## src/rtl/cnn_upsample2x_nearest.sv

```systemverilog
// Streaming 2x nearest-neighbour upsampler: each pixel is emitted twice, then the
// buffered row is replayed once more, giving a 2W x 2H plane per input W x H plane.
module cnn_upsample2x_nearest #(
    parameter int DATA_WIDTH   = 32,
    parameter int IMAGE_WIDTH  = 16,
    parameter int IMAGE_HEIGHT = 16,
    parameter int CHANNEL_NUM  = 256
) (
    input  logic                  clk,
    input  logic                  reset,
    input  logic                  valid_in,
    input  logic [DATA_WIDTH-1:0] pxl_in,
    output logic                  ready_in,
    output logic [DATA_WIDTH-1:0] pxl_out,
    output logic                  valid_out,
    output logic                  frame_done
);

    localparam int COL_W = (IMAGE_WIDTH  > 1) ? $clog2(IMAGE_WIDTH)  : 1;
    localparam int ROW_W = (IMAGE_HEIGHT > 1) ? $clog2(IMAGE_HEIGHT) : 1;
    localparam int CH_W  = (CHANNEL_NUM  > 1) ? $clog2(CHANNEL_NUM)  : 1;
    // Depth rounded to the full column-counter range so every index value is legal.
    localparam int LB_DEPTH = 1 << COL_W;

    typedef enum logic {S_ROW0 = 1'b0, S_ROW1 = 1'b1} state_t;

    state_t                r_state, w_state_nxt;
    logic [COL_W-1:0]      r_col, w_col_nxt;
    logic [ROW_W-1:0]      r_row, w_row_nxt;
    logic [CH_W-1:0]       r_ch, w_ch_nxt;
    logic                  r_phase, w_phase_nxt;
    logic                  r_valid_out, w_valid_nxt;
    logic                  r_frame_done, w_fd_nxt;
    logic [DATA_WIDTH-1:0] r_pxl_out, w_pxl_nxt;
    logic [DATA_WIDTH-1:0] r_linebuf [LB_DEPTH];

    logic w_xfer, w_lb_we, w_col_last, w_row_last, w_ch_last;

    assign ready_in   = (r_state == S_ROW0) && !r_phase;
    assign w_xfer     = valid_in && ready_in;
    assign w_col_last = (r_col == COL_W'(IMAGE_WIDTH - 1));
    assign w_row_last = (r_row == ROW_W'(IMAGE_HEIGHT - 1));
    assign w_ch_last  = (r_ch == CH_W'(CHANNEL_NUM - 1));

    assign pxl_out    = r_pxl_out;
    assign valid_out  = r_valid_out;
    assign frame_done = r_frame_done;

    always_comb begin
        w_state_nxt = r_state;
        w_col_nxt   = r_col;
        w_row_nxt   = r_row;
        w_ch_nxt    = r_ch;
        w_phase_nxt = r_phase;
        w_valid_nxt = 1'b0;
        w_fd_nxt    = 1'b0;
        w_pxl_nxt   = r_pxl_out;
        w_lb_we     = 1'b0;
        unique case (r_state)
            S_ROW0: begin
                if (!r_phase) begin
                    if (w_xfer) begin
                        w_lb_we     = 1'b1;
                        w_pxl_nxt   = pxl_in;
                        w_valid_nxt = 1'b1;
                        w_phase_nxt = 1'b1;
                    end
                end else begin
                    // Second horizontal copy: hold pxl_out, re-strobe valid.
                    w_valid_nxt = 1'b1;
                    w_phase_nxt = 1'b0;
                    if (w_col_last) begin
                        w_col_nxt   = '0;
                        w_state_nxt = S_ROW1;
                    end else begin
                        w_col_nxt = r_col + COL_W'(1);
                    end
                end
            end
            S_ROW1: begin
                // Replay linebuf[col] twice; the array read lands in the output register.
                w_valid_nxt = 1'b1;
                w_pxl_nxt   = r_linebuf[r_col];
                if (!r_phase) begin
                    w_phase_nxt = 1'b1;
                end else begin
                    w_phase_nxt = 1'b0;
                    if (w_col_last) begin
                        w_col_nxt   = '0;
                        w_state_nxt = S_ROW0;
                        if (w_row_last) begin
                            w_row_nxt = '0;
                            if (w_ch_last) begin
                                w_ch_nxt = '0;
                                w_fd_nxt = 1'b1;
                            end else begin
                                w_ch_nxt = r_ch + CH_W'(1);
                            end
                        end else begin
                            w_row_nxt = r_row + ROW_W'(1);
                        end
                    end else begin
                        w_col_nxt = r_col + COL_W'(1);
                    end
                end
            end
        endcase
    end

    always_ff @(posedge clk or negedge reset) begin
        if (!reset) begin
            r_state      <= S_ROW0;
            r_col        <= '0;
            r_row        <= '0;
            r_ch         <= '0;
            r_phase      <= 1'b0;
            r_valid_out  <= 1'b0;
            r_frame_done <= 1'b0;
            r_pxl_out    <= '0;
        end else begin
            r_state      <= w_state_nxt;
            r_col        <= w_col_nxt;
            r_row        <= w_row_nxt;
            r_ch         <= w_ch_nxt;
            r_phase      <= w_phase_nxt;
            r_valid_out  <= w_valid_nxt;
            r_frame_done <= w_fd_nxt;
            r_pxl_out    <= w_pxl_nxt;
        end
    end

    always_ff @(posedge clk) begin
        if (w_lb_we) r_linebuf[r_col] <= pxl_in;
    end

endmodule

```

## config.mk

```make
export PLATFORM = ihp-sg13g2
export DESIGN_NAME = cnn_upsample2x_nearest
export DESIGN_NICKNAME = d
export VERILOG_FILES = /design/src/rtl/cnn_upsample2x_nearest.sv
export SDC_FILE = /design/constraint.sdc
export NUM_CORES = 1
export LEC_CHECK = 0
export BUFFER_PORTS_ARGS = -buffer_cell sg13g2_buf_2
export CORE_MARGIN = 25
export CORE_UTILIZATION = 61
export DETAILED_ROUTE_END_ITERATION = 6
export MAX_ROUTING_LAYER = Metal4
export PLACE_DENSITY = 0.93
export SYNTH_ARGS = -nofsm -noshare
export SYNTH_HDL_FRONTEND = slang
export SYNTH_SLANG_ARGS = --single-unit
```

## constraint.sdc

```tcl
create_clock -name clk -period 1.6 [get_ports clk]
set_clock_uncertainty 0.1 [all_clocks]
set_input_delay 0.08 -clock clk [delete_from_list [all_inputs] [get_ports clk]]
set_output_delay 0.08 -clock clk [all_outputs]
set_load 0.05 [all_outputs]
```

* Word level (Yosys, flattened, before mapping) *
Memories as Yosys holds them, arrays and structs flattened.
Cells that the tools add are included.

storage, ports and cells
  register bits after elaboration = 52
  bits in writable memories = 512
  bits of input ports = 35
  output and inout bits = 35
  word-level logic and storage cells = 50
  memories = 1

cells by class
  $add $sub $neg = 3
  equal/unequal tests = 5
  muxes and demuxes = 26
  bitwise gates (word level) = 1
  reductions and logical operators = 6

memory list
  memory     words  bits a word  rd ports  clocked after Yosys merged registers in  write ports  line  source
  r_linebuf  16     32           1         0                                        1            35    logic [DATA_WIDTH-1:0] r_linebuf [LB_DEPTH];

operators by type and width
  operator                                     number
  2-to-1 mux 32 bit                            2
  one-hot mux 32 bit (2 select lines)          1
  2-to-1 mux 1 bit                             16
  2-to-1 mux 4 bit                             3
  adder 4 x 1 -> 4 bit, second input constant  2
  adder 8 x 1 -> 8 bit, second input constant  1
  == test 4 bit, second input constant         2
  == test 8 bit, second input constant         1
  2-to-1 mux 8 bit                             1
  one-hot mux 1 bit (2 select lines)           3
  != test 2 bit, second input constant         2
  AND reduction 4 bit                          1
  AND reduction 3 bit                          1
  logical AND 1 bit                            2
  AND reduction 2 bit                          1
  zero test 1 bit                              1
  NOT 1 bit                                    1

* Depth between registers and ports, before layout *
Gate-level depths: netlist of the first run.

  word-level depth = 8
  gate-level depth with buffers = 9
  gate-level depth less buffers = 4

* Worst setup path after synthesis of the first run *
Ideal clock, no wire load.

  path kind = reg-to-reg
  start = register r_col[3]
  end = register r_pxl_out[14], in the netlist pxl_out[14]
  library setup time = 0.132 ns
  arrival time = 1.015 ns
  data required time = 1.368 ns
  setup slack = 0.353 ns
  stages on the path, launching flop included = 8
  buffers on the path = 3
  period minus slack after synthesis = 1.247 ns
  cell sequence = dfrbpq_1 -> buf_8 -> buf_4 -> buf_2 -> mux4_1 -> mux2_1 -> nand2_1 -> nand4_1

between the ends
  word-level cells in the longest chain between the ends = 2

RTL lines
  element                              line  source
  start, declared                      28    logic [COL_W-1:0] r_col, w_col_nxt;
  start signal, assigned               122   r_col <= w_col_nxt;
  memory read (16 x 32 bit)            n/a
  one-hot mux 32 bit (2 select lines)  59    unique case (r_state)
  end signal, assigned                 128   r_pxl_out <= w_pxl_nxt;
  end, declared                        34    logic [DATA_WIDTH-1:0] r_pxl_out, w_pxl_nxt;

No other way between the ends.
A chain may end at the register's enable or synchronous reset.

* Worst setup path in the final report of the first run *
  start = register r_state
  end = memory r_linebuf[1][11]

between the ends
  word-level cells in the longest chain between the ends = 8

RTL lines
  element                                   line  source
  start, declared                           27    state_t r_state, w_state_nxt;
  start signal, assigned                    121   r_state <= w_state_nxt;
  NOT 1 bit                                 n/a
  logical AND 1 bit                         39    assign ready_in = (r_state == S_ROW0) && !r_phase;
  logical AND 1 bit                         40    assign w_xfer = valid_in && ready_in;
  2-to-1 mux 1 bit                          62    if (w_xfer) begin
  2-to-1 mux 1 bit                          61    if (!r_phase) begin
  2-to-1 mux 1 bit *                        59
  2-to-1 mux 1 bit *                        133   if (w_lb_we) r_linebuf[r_col] <= pxl_in;
  2-to-1 mux 1 bit (implied by the code) *  133
  end, declared                             35

Mark *: on every way between the ends. The rest lies on a longest branch, timed or not.

==> results by group, run 1 <==
CTS
  – Worst-skew pair later-pin latency: between 0.3 and 0.4 ns
  – Clk buf depth: 3
  – H-tree Lvls: 4
  – Clock sinks: between 500 and 600
  – CTS tree: done
  – Clock root cell: buf_16
  – Clock-pin slew on the worst setup and hold paths: about 0.030 ns
  – Cts bufs inserted: roughly 90

Critical path
  – WP buf/inv: 3
  – Data required, critical path: between 1.5 and 2 ns
  – Crit path max-delay cell type: dfrbpq_1
  – Crit-path most repeated cell: buf_2
  – CP Capture Type: flop
  – CP Class: flop to flop
  – CP arrival: between 1.5 and 2 ns
  – CP delay by family, top: buffers and inverters
  – Max incr delay on CP: 0.22 ns
  – Crit-path cells: nor2_2, and2_2, buf_2, nand3_1, buf_2, buf_2, mux2_1
  – Worst Path Max Fanout: 8
  – CP Launch Type: flop

Floorplanning
  – I/O Pins: 70
  – Tapcells inserted: 0
  – Rows: 74
  – Die Span X: 332 µm
  – Starting Density: just over 60%
  – Die area: approximately 0.11 mm²
  – Chip height: roughly 330 µm
  – Placeable Area: around 0.079 mm²

Logic synthesis
  – Count leader, synth: mux2_1
  – Synth Cell Area: 0.0485 mm²
  – Synth top area cells: dfrbpq_1 57%, mux2_1 21%, mux4_1 7.5%, buf_8 2.0%, nand2_1 1.5%
  – Mapped Cells: between 1500 and 2000
  – Synth top cells by count: 573 x mux2_1, 564 x dfrbpq_1, 103 x nand2_1
  – Top_reg_cell synth: dfrbpq_1
  – Seq/Total Area, Yosys: ~57%
  – Synth cell types: 32
  – Yosys top cell area share: ~57%
  – Syn_area_per_cell: 25.7 µm²
  – Post-synthesis register bit count: 564
  – Yosys warnings: 1
  – Area leader, netlist: dfrbpq_1

Global route
  – GRT Total Usage: between 15 and 20%
  – Gr ovfl total: 0
  – First-pass GRT wire length: 161000 µm
  – Initial antenna violation count: 0
  – Largest net degree at the start of global routing: 17
  – Via count of the first global-routing pass: 19100

Run status
  – Status: finished with violations
  – Violated checks: max-fanout violations, negative setup slack

Power
  – Power Total: between 50 and 60 mW
  – Leakage: around 1800 nW
  – Cell Pwr Density: around 1000 mW/mm²
  – IR drop worst, VDD: 20.3 mV

Timing
  – Setup Viol. Count Final: 2
  – Max-fanout violation count: 1
  – Fmax: between 0.6 and 0.7 GHz
  – Rel. slew slack: between 80% and 90%
  – Final WS setup: -0.00604 ns
  – Fin crit period: 1.61 ns
  – Final Slew Violations: 0
  – Slew at the pin closest to its max-slew limit: approximately 0.35 ns
  – Final Hold Fails: 0
  – Period utilization: 100%

Place
  – Detailed placement HPWL: roughly 69000 µm
  – Routability Congestion: just under 0.6
  – Dpl ws: 0.0302 ns
  – Inst Count DP: around 2600
  – Buffers on Ports: a little under 70
  – Area of placed instances: approximately 0.053 mm²

Layout
  – Fin area: between 0.05 and 0.06 mm²
  – Util after Layout: around three quarters
  – Layout cell share with drive strength beyond 1: approximately 11%
  – Diode count: 0
  – Area growth from synthesis to layout: 19.7%
  – Area occupied by multi-input gates: around 0.018 mm²
  – Fill count: 2640
  – Fin cells: 2696
  – Final #Nets: 2723
  – Sequential Area: 0.0276 mm²

Route
  – Total wire length: 109000 µm
  – Pre-antenna DRT Iters: 5
  – WL per Instance: 40.6 µm
  – Post-route ant nets: 0
  – Initial DRC count: ~1500
  – DRC: 0
  – Via count: 18900
  – Vias per Instance: 7.00

Worst hold path
  – Worst hold path class: input port to asynchronous set/reset pin

Flow run
  – Max Cap Viol: 0
[path summary, 6_finish.rpt]
kind | from | to | slack (ns) | depth (start not counted)
worst max-delay path | r_state | r_linebuf[1][11] | -0.006 | 7
worst min-delay path | reset | pxl_out[5] | 0.16 | 2
worst max register to register | r_state | r_linebuf[1][11] | -0.006 | 7
worst min register to register | r_ch[7] | r_ch[7] | 0.18 | 1
max in group asynchronous | reset | r_ch[6] | 0.91 | 3
min in group clk | r_ch[7] | r_ch[7] | 0.18 | 1
[where the power goes]
group	switching, mW	internal [mW]
clock	4.53	8.80
sequential	2.59	27.4
combinational	6.96	8.46
[cell families after synthesis]
family / Yosys count / share of synthesized area [%]
multiplexers: 669 / 29.0
flip-flops: 564 / 57.0
AND/OR/NAND/NOR: 319 / 6.02
buffers and inverters: 227 / 5.63
AO/OA/AOI/OAI: 92 / 1.89
XOR/XNOR: 17 / 0.509
other: 1 / 0.0150
[worst register-to-register path: cells and delay by family, from the launching register on]
family	cells	stage delay, ns
buffers and inverters	3	0.53
muxes	1	0.17
and+or+nand+nor	3	0.48
DFF	1	0.22
[cell type report]
class                   count  area share, %
flip-flops and latches    564           47.6
clock buffers              97           7.58
inverters                   8         0.0781
clock inverters             1         0.0187
repair buffers            417           7.08
multi-input cells        1097           31.3
tie cells                 512           6.40
[registers in the layout (all words and copies together), names as in the netlist]
| signal | flops |
|---|---|
| r_linebuf | 512 |
| pxl_out | 32 |
| r_ch | 8 |
| r_col | 4 |
| r_row | 4 |
| frame_done | 1 |
| r_phase | 1 |
| r_state | 1 |
| valid_out | 1 |
[layer usage]
layer | wire (µm) | vias to the layer above | track usage, %
Metal5 | 0 | - | -
Metal4 | 10000 | 0 | 1.66
Metal3 | 42400 | 1151 | 17.2
Metal2 | 57000 | 9304 | 33.2
Metal1 | - | 8409 | -
[cells in the final DEF (no fill, tap or decap), types with 4 or more instances in the layout]
master	n
a21o_1	18
a21oi_1	47
and3_1	22
buf_1	191
buf_16	98
buf_2	143
buf_4	35
buf_8	15
dfrbpq_1	564
dlygate4sd3_1	32
inv_1	7
mux2_1	572
mux4_1	96
nand2_1	103
nand2b_1	38
nand3_1	32
nand3b_1	19
nand4_1	28
nor2_1	34
nor2_2	4
nor4_1	11
o21ai_1	24
or3_1	14
tiehi	512
xnor2_1	13
xor2_1	4
[timing repair]
| action | in CTS | in global routing |
|---|---|---|
| pin swaps | 1 | 4 |
| endpoints found under the hold margin | 141 | 0 |
| setup endpoints to repair | 46 | 349 |
| gates cloned | 0 | 0 |
| setup buffers | 2 | 4 |
| resized for setup | 6 | 30 |
| hold buffers | 32 | 0 |
[stage by stage]
step	hold WS (ns)	TNS [ns]
6_report	0.163	-0.00838
3_5_place_dp	0.174	0
5_1_grt	0.173	-1.93
4_1_cts	0.154	0
2_1_floorplan	0.0770	0
3_3_place_gp	0.169	0
(Power assumes the default switching activity.)
==> run 2, diff against run 1 <==
ABC_AREA = 1   (was default)
CORE_UTILIZATION = 30   (was 61)
PLACE_DENSITY = 0.56   (was 0.93)
==> results by group, run 2 <==
Critical path
  – CP delay by family, top: buffers and inverters
  – CP arrival: 1.61 ns
  – CP Capture Type: flop
  – Max incr delay on CP: 0.24 ns
  – Worst Path Max Fanout: 8
  – Crit-path cells: nor3_1, buf_4, buf_2, nand3_1, buf_4, buf_2, o21ai_1
  – Crit path max-delay cell type: dfrbpq_1
  – WP buf/inv: 4
  – Data required, critical path: 1.70 ns
  – CP Class: flop to flop
  – CP Launch Type: flop

Timing
  – Final WS setup: around 0.095 ns
  – Final Hold Fails: 0
  – Max-fanout violation count: 1
  – Slew at the pin closest to its max-slew limit: between 0.3 and 0.4 ns
  – Setup Viol. Count Final: 0
  – Rel. slew slack: 87.1%
  – Final Slew Violations: 0
  – Fin crit period: roughly 1.5 ns
  – RSZ-0062 raised after global routing: false
  – Fmax: around 0.66 GHz
  – Period utilization: a little over nine tenths

Layout
  – Largest register FFs: roughly 510
  – Fin area: 0.0606 mm²
  – Area growth from synthesis to layout: 22.6%
  – Most frequent cells in the layout: 1044 x nand2_1, 562 x dfrbpq_1, 514 x o21ai_1
  – Util after Layout: between 30% and 40%
  – Commonest non-fill, non-tap cell in the layout: nand2_1
  – Layout cell share with drive strength beyond 1: 10.6%
  – Register name with the most flops: r_linebuf
  – Final #Nets: between 4000 and 5000

Power
  – Clock group share of total power: between 20% and 30%
  – Gate power share: around a quarter
  – Internal Dissipation: 41.8 mW
  – Net Sw Frac: 26.7%
  – IR drop worst, VDD: ~61 mV
  – Leakage: between 6000 and 7000 nW
  – Cell Pwr Density: approximately 940 mW/mm²
  – Switch Pwr: around 15 mW
  – Reg power frac: between 50% and 60%

CTS
  – Cts bufs inserted: 88
  – H-tree Lvls: 4
  – Clk buf depth: 3
  – Worst-skew pair later-pin latency: around 0.34 ns
  – Clock root cell: buf_16
  – Clock-pin slew on the worst setup and hold paths: roughly 0.030 ns
  – Clock sinks: approximately 560
  – CTS tree: done

Route
  – Vias per Instance: 5.62
  – Total wire length: 114000 µm
  – Initial DRC count: about 1100
  – WL per Instance: roughly 28 µm
  – Pre-antenna DRT Iters: 5
  – Post-route ant nets: 0
  – Via count: 22700
  – DRC: 0

Logic synthesis
  – Seq/Total Area, Yosys: roughly 56%
  – Synth top area cells: dfrbpq_1 56%, nand2_1 15%, o21ai_1 9.4%, nand3_1 4.8%, buf_4 4.1%
  – Mapped Cells: approximately 3100
  – Synth cell types: 25
  – Synth top cells by count: 1044 x nand2_1, 564 x dfrbpq_1, 514 x o21ai_1
  – Post-synthesis register bit count: approximately 560
  – Syn_area_per_cell: roughly 16 µm²
  – Area leader, netlist: dfrbpq_1
  – Synth Cell Area: around 0.05 mm²
  – Top_reg_cell synth: dfrbpq_1
  – Count leader, synth: nand2_1
  – Yosys top cell area share: between 50% and 60%
  – Yosys warnings: 1

Place
  – Routability Congestion: 0.586
  – Area of placed instances: 0.0555 mm²
  – Dpl ws: -0.0531 ns
  – Detailed placement HPWL: about 85000 µm
  – Buffers on Ports: 69

Global route
  – Via count of the first global-routing pass: about 23000
  – Initial antenna violation count: 0
  – GRT Total Usage: roughly a tenth
  – First-pass GRT wire length: ~170000 µm
  – Gr ovfl total: 0
  – Largest net degree at the start of global routing: 17

Floorplanning
  – Chip height: about 460 µm
  – Tapcells inserted: 0
  – Starting Density: between 30% and 40%
  – I/O Pins: 70
  – Die area: between 0.2 and 0.25 mm²
  – Placeable Area: about 0.16 mm²
  – Rows: 107
  – Die Span X: between 400 and 500 µm

Run status
  – Status: finished with violations
  – Violated checks: max-fanout violations

Worst hold path
  – Worst hold path class: input port to flop

Flow run
  – Max Cap Viol: 0
## run 2: cell type report
cell class | count | area (µm²)
fillers | 10400 | 103000
flip-flops and latches | 564 | 27600
inverters | 53 | 312
tie cells | 512 | 3720
multi-input cells | 2234 | 18300
clock buffers | 97 | 4400
repair buffers | 579 | 6240
clock inverters | 1 | 10.9
diodes | 1 | 5.44
## run 2: final timing paths
| check | startpoint | end | slack, ns | cells after the start |
|---|---|---|---|---|
| setup / recovery | r_phase | r_linebuf[2][4] | 0.09 | 7 |
| hold / removal | pxl_in[20] | r_linebuf[12][20] | 0.08 | 3 |
| setup reg to reg | r_phase | r_linebuf[2][4] | 0.09 | 7 |
| hold reg to reg | r_ch[4] | r_ch[4] | 0.17 | 1 |
| max in group asynchronous | reset | r_col[1] | 0.70 | 4 |
| min in group asynchronous | reset | pxl_out[30] | 0.34 | 2 |
## run 2: logic make-up (layout without fill, tap and decap cells)
group	count (synthesis)	after routing	synth area share (%)
flip-flops	564	564	55.9
XOR/XNOR	13	13	0.382
AO/OA/AOI/OAI	615	615	11.5
buffers and inverters	313	730	7.15
AND/OR/NAND/NOR	1606	1606	25.1
other	1	513	0.0147
## run 2: per-stage QoR
stage	hold WS, ns	power (mW)	TNS (ns)	instances
finish	0.0822	57.0	0	4041
global route	0.0425	59.8	0	4040
CTS	0.0177	57.1	0	4039
detailed placement	0.172	43.7	-0.377	3906
global placement	0.170	43.5	-0.0832	3905
floorplan	0.0770	38.4	0	3623
## run 2: power by group through the flow
| stage | Combinational, mW | Sequential, mW | Clock (mW) |
|---|---|---|---|
| 2_1_floorplan | 8.74 | 29.7 | 0 |
| 3_3_place_gp | 13.7 | 29.8 | 0 |
| 3_5_place_dp | 13.9 | 29.8 | 0 |
| 4_1_cts | 14.0 | 29.7 | 13.4 |
| 5_1_grt | 15.8 | 30.1 | 13.9 |
| 6_report | 14.0 | 29.6 | 13.3 |
## run 2: per-layer routing
metal / routed length [µm] / GRT usage [%] / vias to the layer above
Metal4: 2530 / 0.00798 / 0
Metal1: - / - / 12000
Metal3: 52600 / 11.9 / 348
Metal5: 0 / - / -
Metal2: 58900 / 16.5 / 10400
## run 2: what timing repair did
| item | CTS | global route |
|---|---|---|
| setup buffers | 2 | 1 |
| endpoints found under the hold margin | 135 | 0 |
| endpoints found under the setup margin | 17 | 80 |
| gates resized for setup | 4 | 26 |
| pin swaps | 1 | 1 |
| hold buffers | 33 | 0 |
## run 2: worst register-to-register path: cells and delay by family, from the launching register on
family / cells / stage delay [ns]
DFF: 1 / 0.24
and+or+nand+nor: 2 / 0.36
buffers and inverters: 4 / 0.56
AOI/OAI and AO/OA: 1 / 0.10
==> run 3, diff against run 2 <==
ABC_AREA = default   (was 1)
CAP_MARGIN = 20   (was default)
SETUP_SLACK_MARGIN = 0.02   (was default)
==> results by group, run 3 (synthesized netlist as in run 1, its figures left out) <==
Timing
  – Rel. slew slack: approximately 84%
  – Fmax: about 0.66 GHz
  – Fin crit period: roughly 1.5 ns
  – Final Slew Violations: 0
  – Slew at the pin closest to its max-slew limit: roughly 0.40 ns
  – Final Hold Fails: 0
  – RSZ-0062 raised after global routing: false
  – Period utilization: between 90% and 100%
  – Max-fanout violation count: 1
  – Fin Hold WS: 0.148 ns
  – Setup Viol. Count Final: 0

Power
  – Gate power share: between 20% and 30%
  – Leakage: 6720 nW
  – Cell Pwr Density: just under 1000 mW/mm²
  – Net Sw Frac: 22.3%
  – Clock group share of total power: a little under a quarter
  – Switch Pwr: between 10 and 15 mW
  – Reg power frac: between 50% and 60%
  – Internal Dissipation: 44.9 mW
  – IR drop worst, VDD: 13.8 mV

Global route
  – First-pass GRT wire length: between 100000 and 150000 µm
  – GRT Total Usage: between 8 and 9%
  – Via count of the first global-routing pass: between 15000 and 20000
  – Largest net degree at the start of global routing: 17
  – Initial antenna violation count: 1
  – Gr ovfl total: 0

Floorplanning
  – Placeable Area: roughly 0.16 mm²
  – I/O Pins: 70
  – Die area: roughly 0.20 mm²
  – Tapcells inserted: 0
  – Starting Density: between 30 and 40%
  – Die Span X: approximately 450 µm
  – Rows: between 100 and 150
  – Chip height: 452 µm

Run status
  – Status: finished with violations
  – Violated checks: max-fanout violations

Layout
  – Fin area: about 0.06 mm²
  – Register name with the most flops: r_linebuf
  – Most frequent cells in the layout: 573 x mux2_1, 563 x dfrbpq_1, 512 x tiehi
  – Area growth from synthesis to layout: 20.5%
  – Layout cell share with drive strength beyond 1: 12.3%
  – Diode count: 0
  – Largest register FFs: just over 500
  – Fill count: about 9600
  – Final #Nets: between 2000 and 3000
  – Commonest non-fill, non-tap cell in the layout: mux2_1

Route
  – Pre-antenna DRT Iters: 5
  – Initial DRC count: ~650
  – Total wire length: 101000 µm
  – WL per Instance: around 37 µm
  – Post-route ant nets: 0
  – Vias per Instance: a little over 6
  – Via count: between 15000 and 20000
  – DRC: 0

Worst hold path
  – Worst hold path class: input port to flop

CTS
  – Cts bufs inserted: slightly below 90
  – Clock sinks: around 560
  – H-tree Lvls: 4
  – CTS tree: done
  – Clk buf depth: 3
  – Clock-pin slew on the worst setup and hold paths: about 0.030 ns
  – Worst-skew pair later-pin latency: around 0.34 ns
  – Clock root cell: buf_16

Critical path
  – CP Capture Type: flop
  – Worst Path Max Fanout: 8
  – CP Class: flop to flop
  – CP Launch Type: flop
  – Data required, critical path: 1.72 ns
  – CP arrival: between 1.5 and 2 ns

Flow run
  – Max Cap Viol: 0

Place
  – Area of placed instances: ~0.053 mm²
  – Detailed placement HPWL: approximately 75000 µm
  – Routability Congestion: roughly 0.58
  – Buffers on Ports: 69
run 3: path summary, 6_finish.rpt:
| check | startpoint | to | slack [ns] | cells after the start |
|---|---|---|---|---|
| setup / recovery | r_col[1] | pxl_out[2] | 0.1 | 7 |
| hold / removal | valid_in | pxl_out[5] | 0.15 | 5 |
| setup reg to reg | r_col[1] | pxl_out[2] | 0.1 | 7 |
| hold reg to reg | r_ch[7] | r_ch[7] | 0.18 | 1 |
| max in group asynchronous | reset | r_col[2] | 0.68 | 4 |
| min in group asynchronous | reset | pxl_out[14] | 0.25 | 2 |
run 3: final cells by class:
class | instances | area [µm²] | share of cell area (%)
Tie cell | 512 | 3720 | 6.36
Clock buffer | 97 | 4400 | 7.52
Inverter | 8 | 45.4 | 0.0776
Timing Repair Buffer | 410 | 4500 | 7.70
Multi-Input combinational cell | 1097 | 18200 | 31.1
Clock inverter | 1 | 10.9 | 0.0186
Sequential cell | 564 | 27600 | 47.3
run 3: repair_timing:
item                                    CTS  global route
gates resized for setup                   5            11
endpoints found under the setup margin    6            64
endpoints found under the hold margin   381             0
pin swaps                                 1             0
hold buffers                             33             0
setup buffers                             1             0
run 3: per-stage QoR:
step / power [mW] / instances / TNS, ns / utilization (%) / worst slack [ns]
2_1_floorplan: 40.3 / 2400 / 0 / - / 0.353
3_3_place_gp: 44.3 / 2557 / 0 / 33.6 / 0.0199
3_5_place_dp: 44.7 / 2557 / -0.0163 / 33.6 / -0.0163
4_1_cts: 58.1 / 2689 / 0 / 36.7 / 0.0255
5_1_grt: 60.1 / 2689 / 0 / 36.7 / 0.0227
6_report: 57.8 / 2689 / 0 / 36.7 / 0.0958
run 3: routing by layer:
metal   track usage, %  vias up  wire length (µm)
Metal1               -     8400                 -
Metal3            10.9      176             47000
Metal2            14.8     7690             52100
Metal5               -        -                 0
Metal4           0.131        0              1470
run 3: worst max-delay path, stage by stage (launching register included):
cell and delay [ns]:
dfrbpq_1 0.26, buf_8 0.13, buf_8 0.09, or2_1 0.18
buf_8 0.14, nor2_1 0.05, nor4_1 0.26, or3_1 0.17
run 3: power groups by stage:
stage               logic, mW  clock network [mW]  registers (mW)
floorplan                10.9                   0            29.4
global placement         14.7                   0            29.6
detailed placement       14.8                   0            29.8
CTS                      15.0                13.4            29.7
global route             16.1                13.9            30.1
finish                   14.9                13.3            29.6
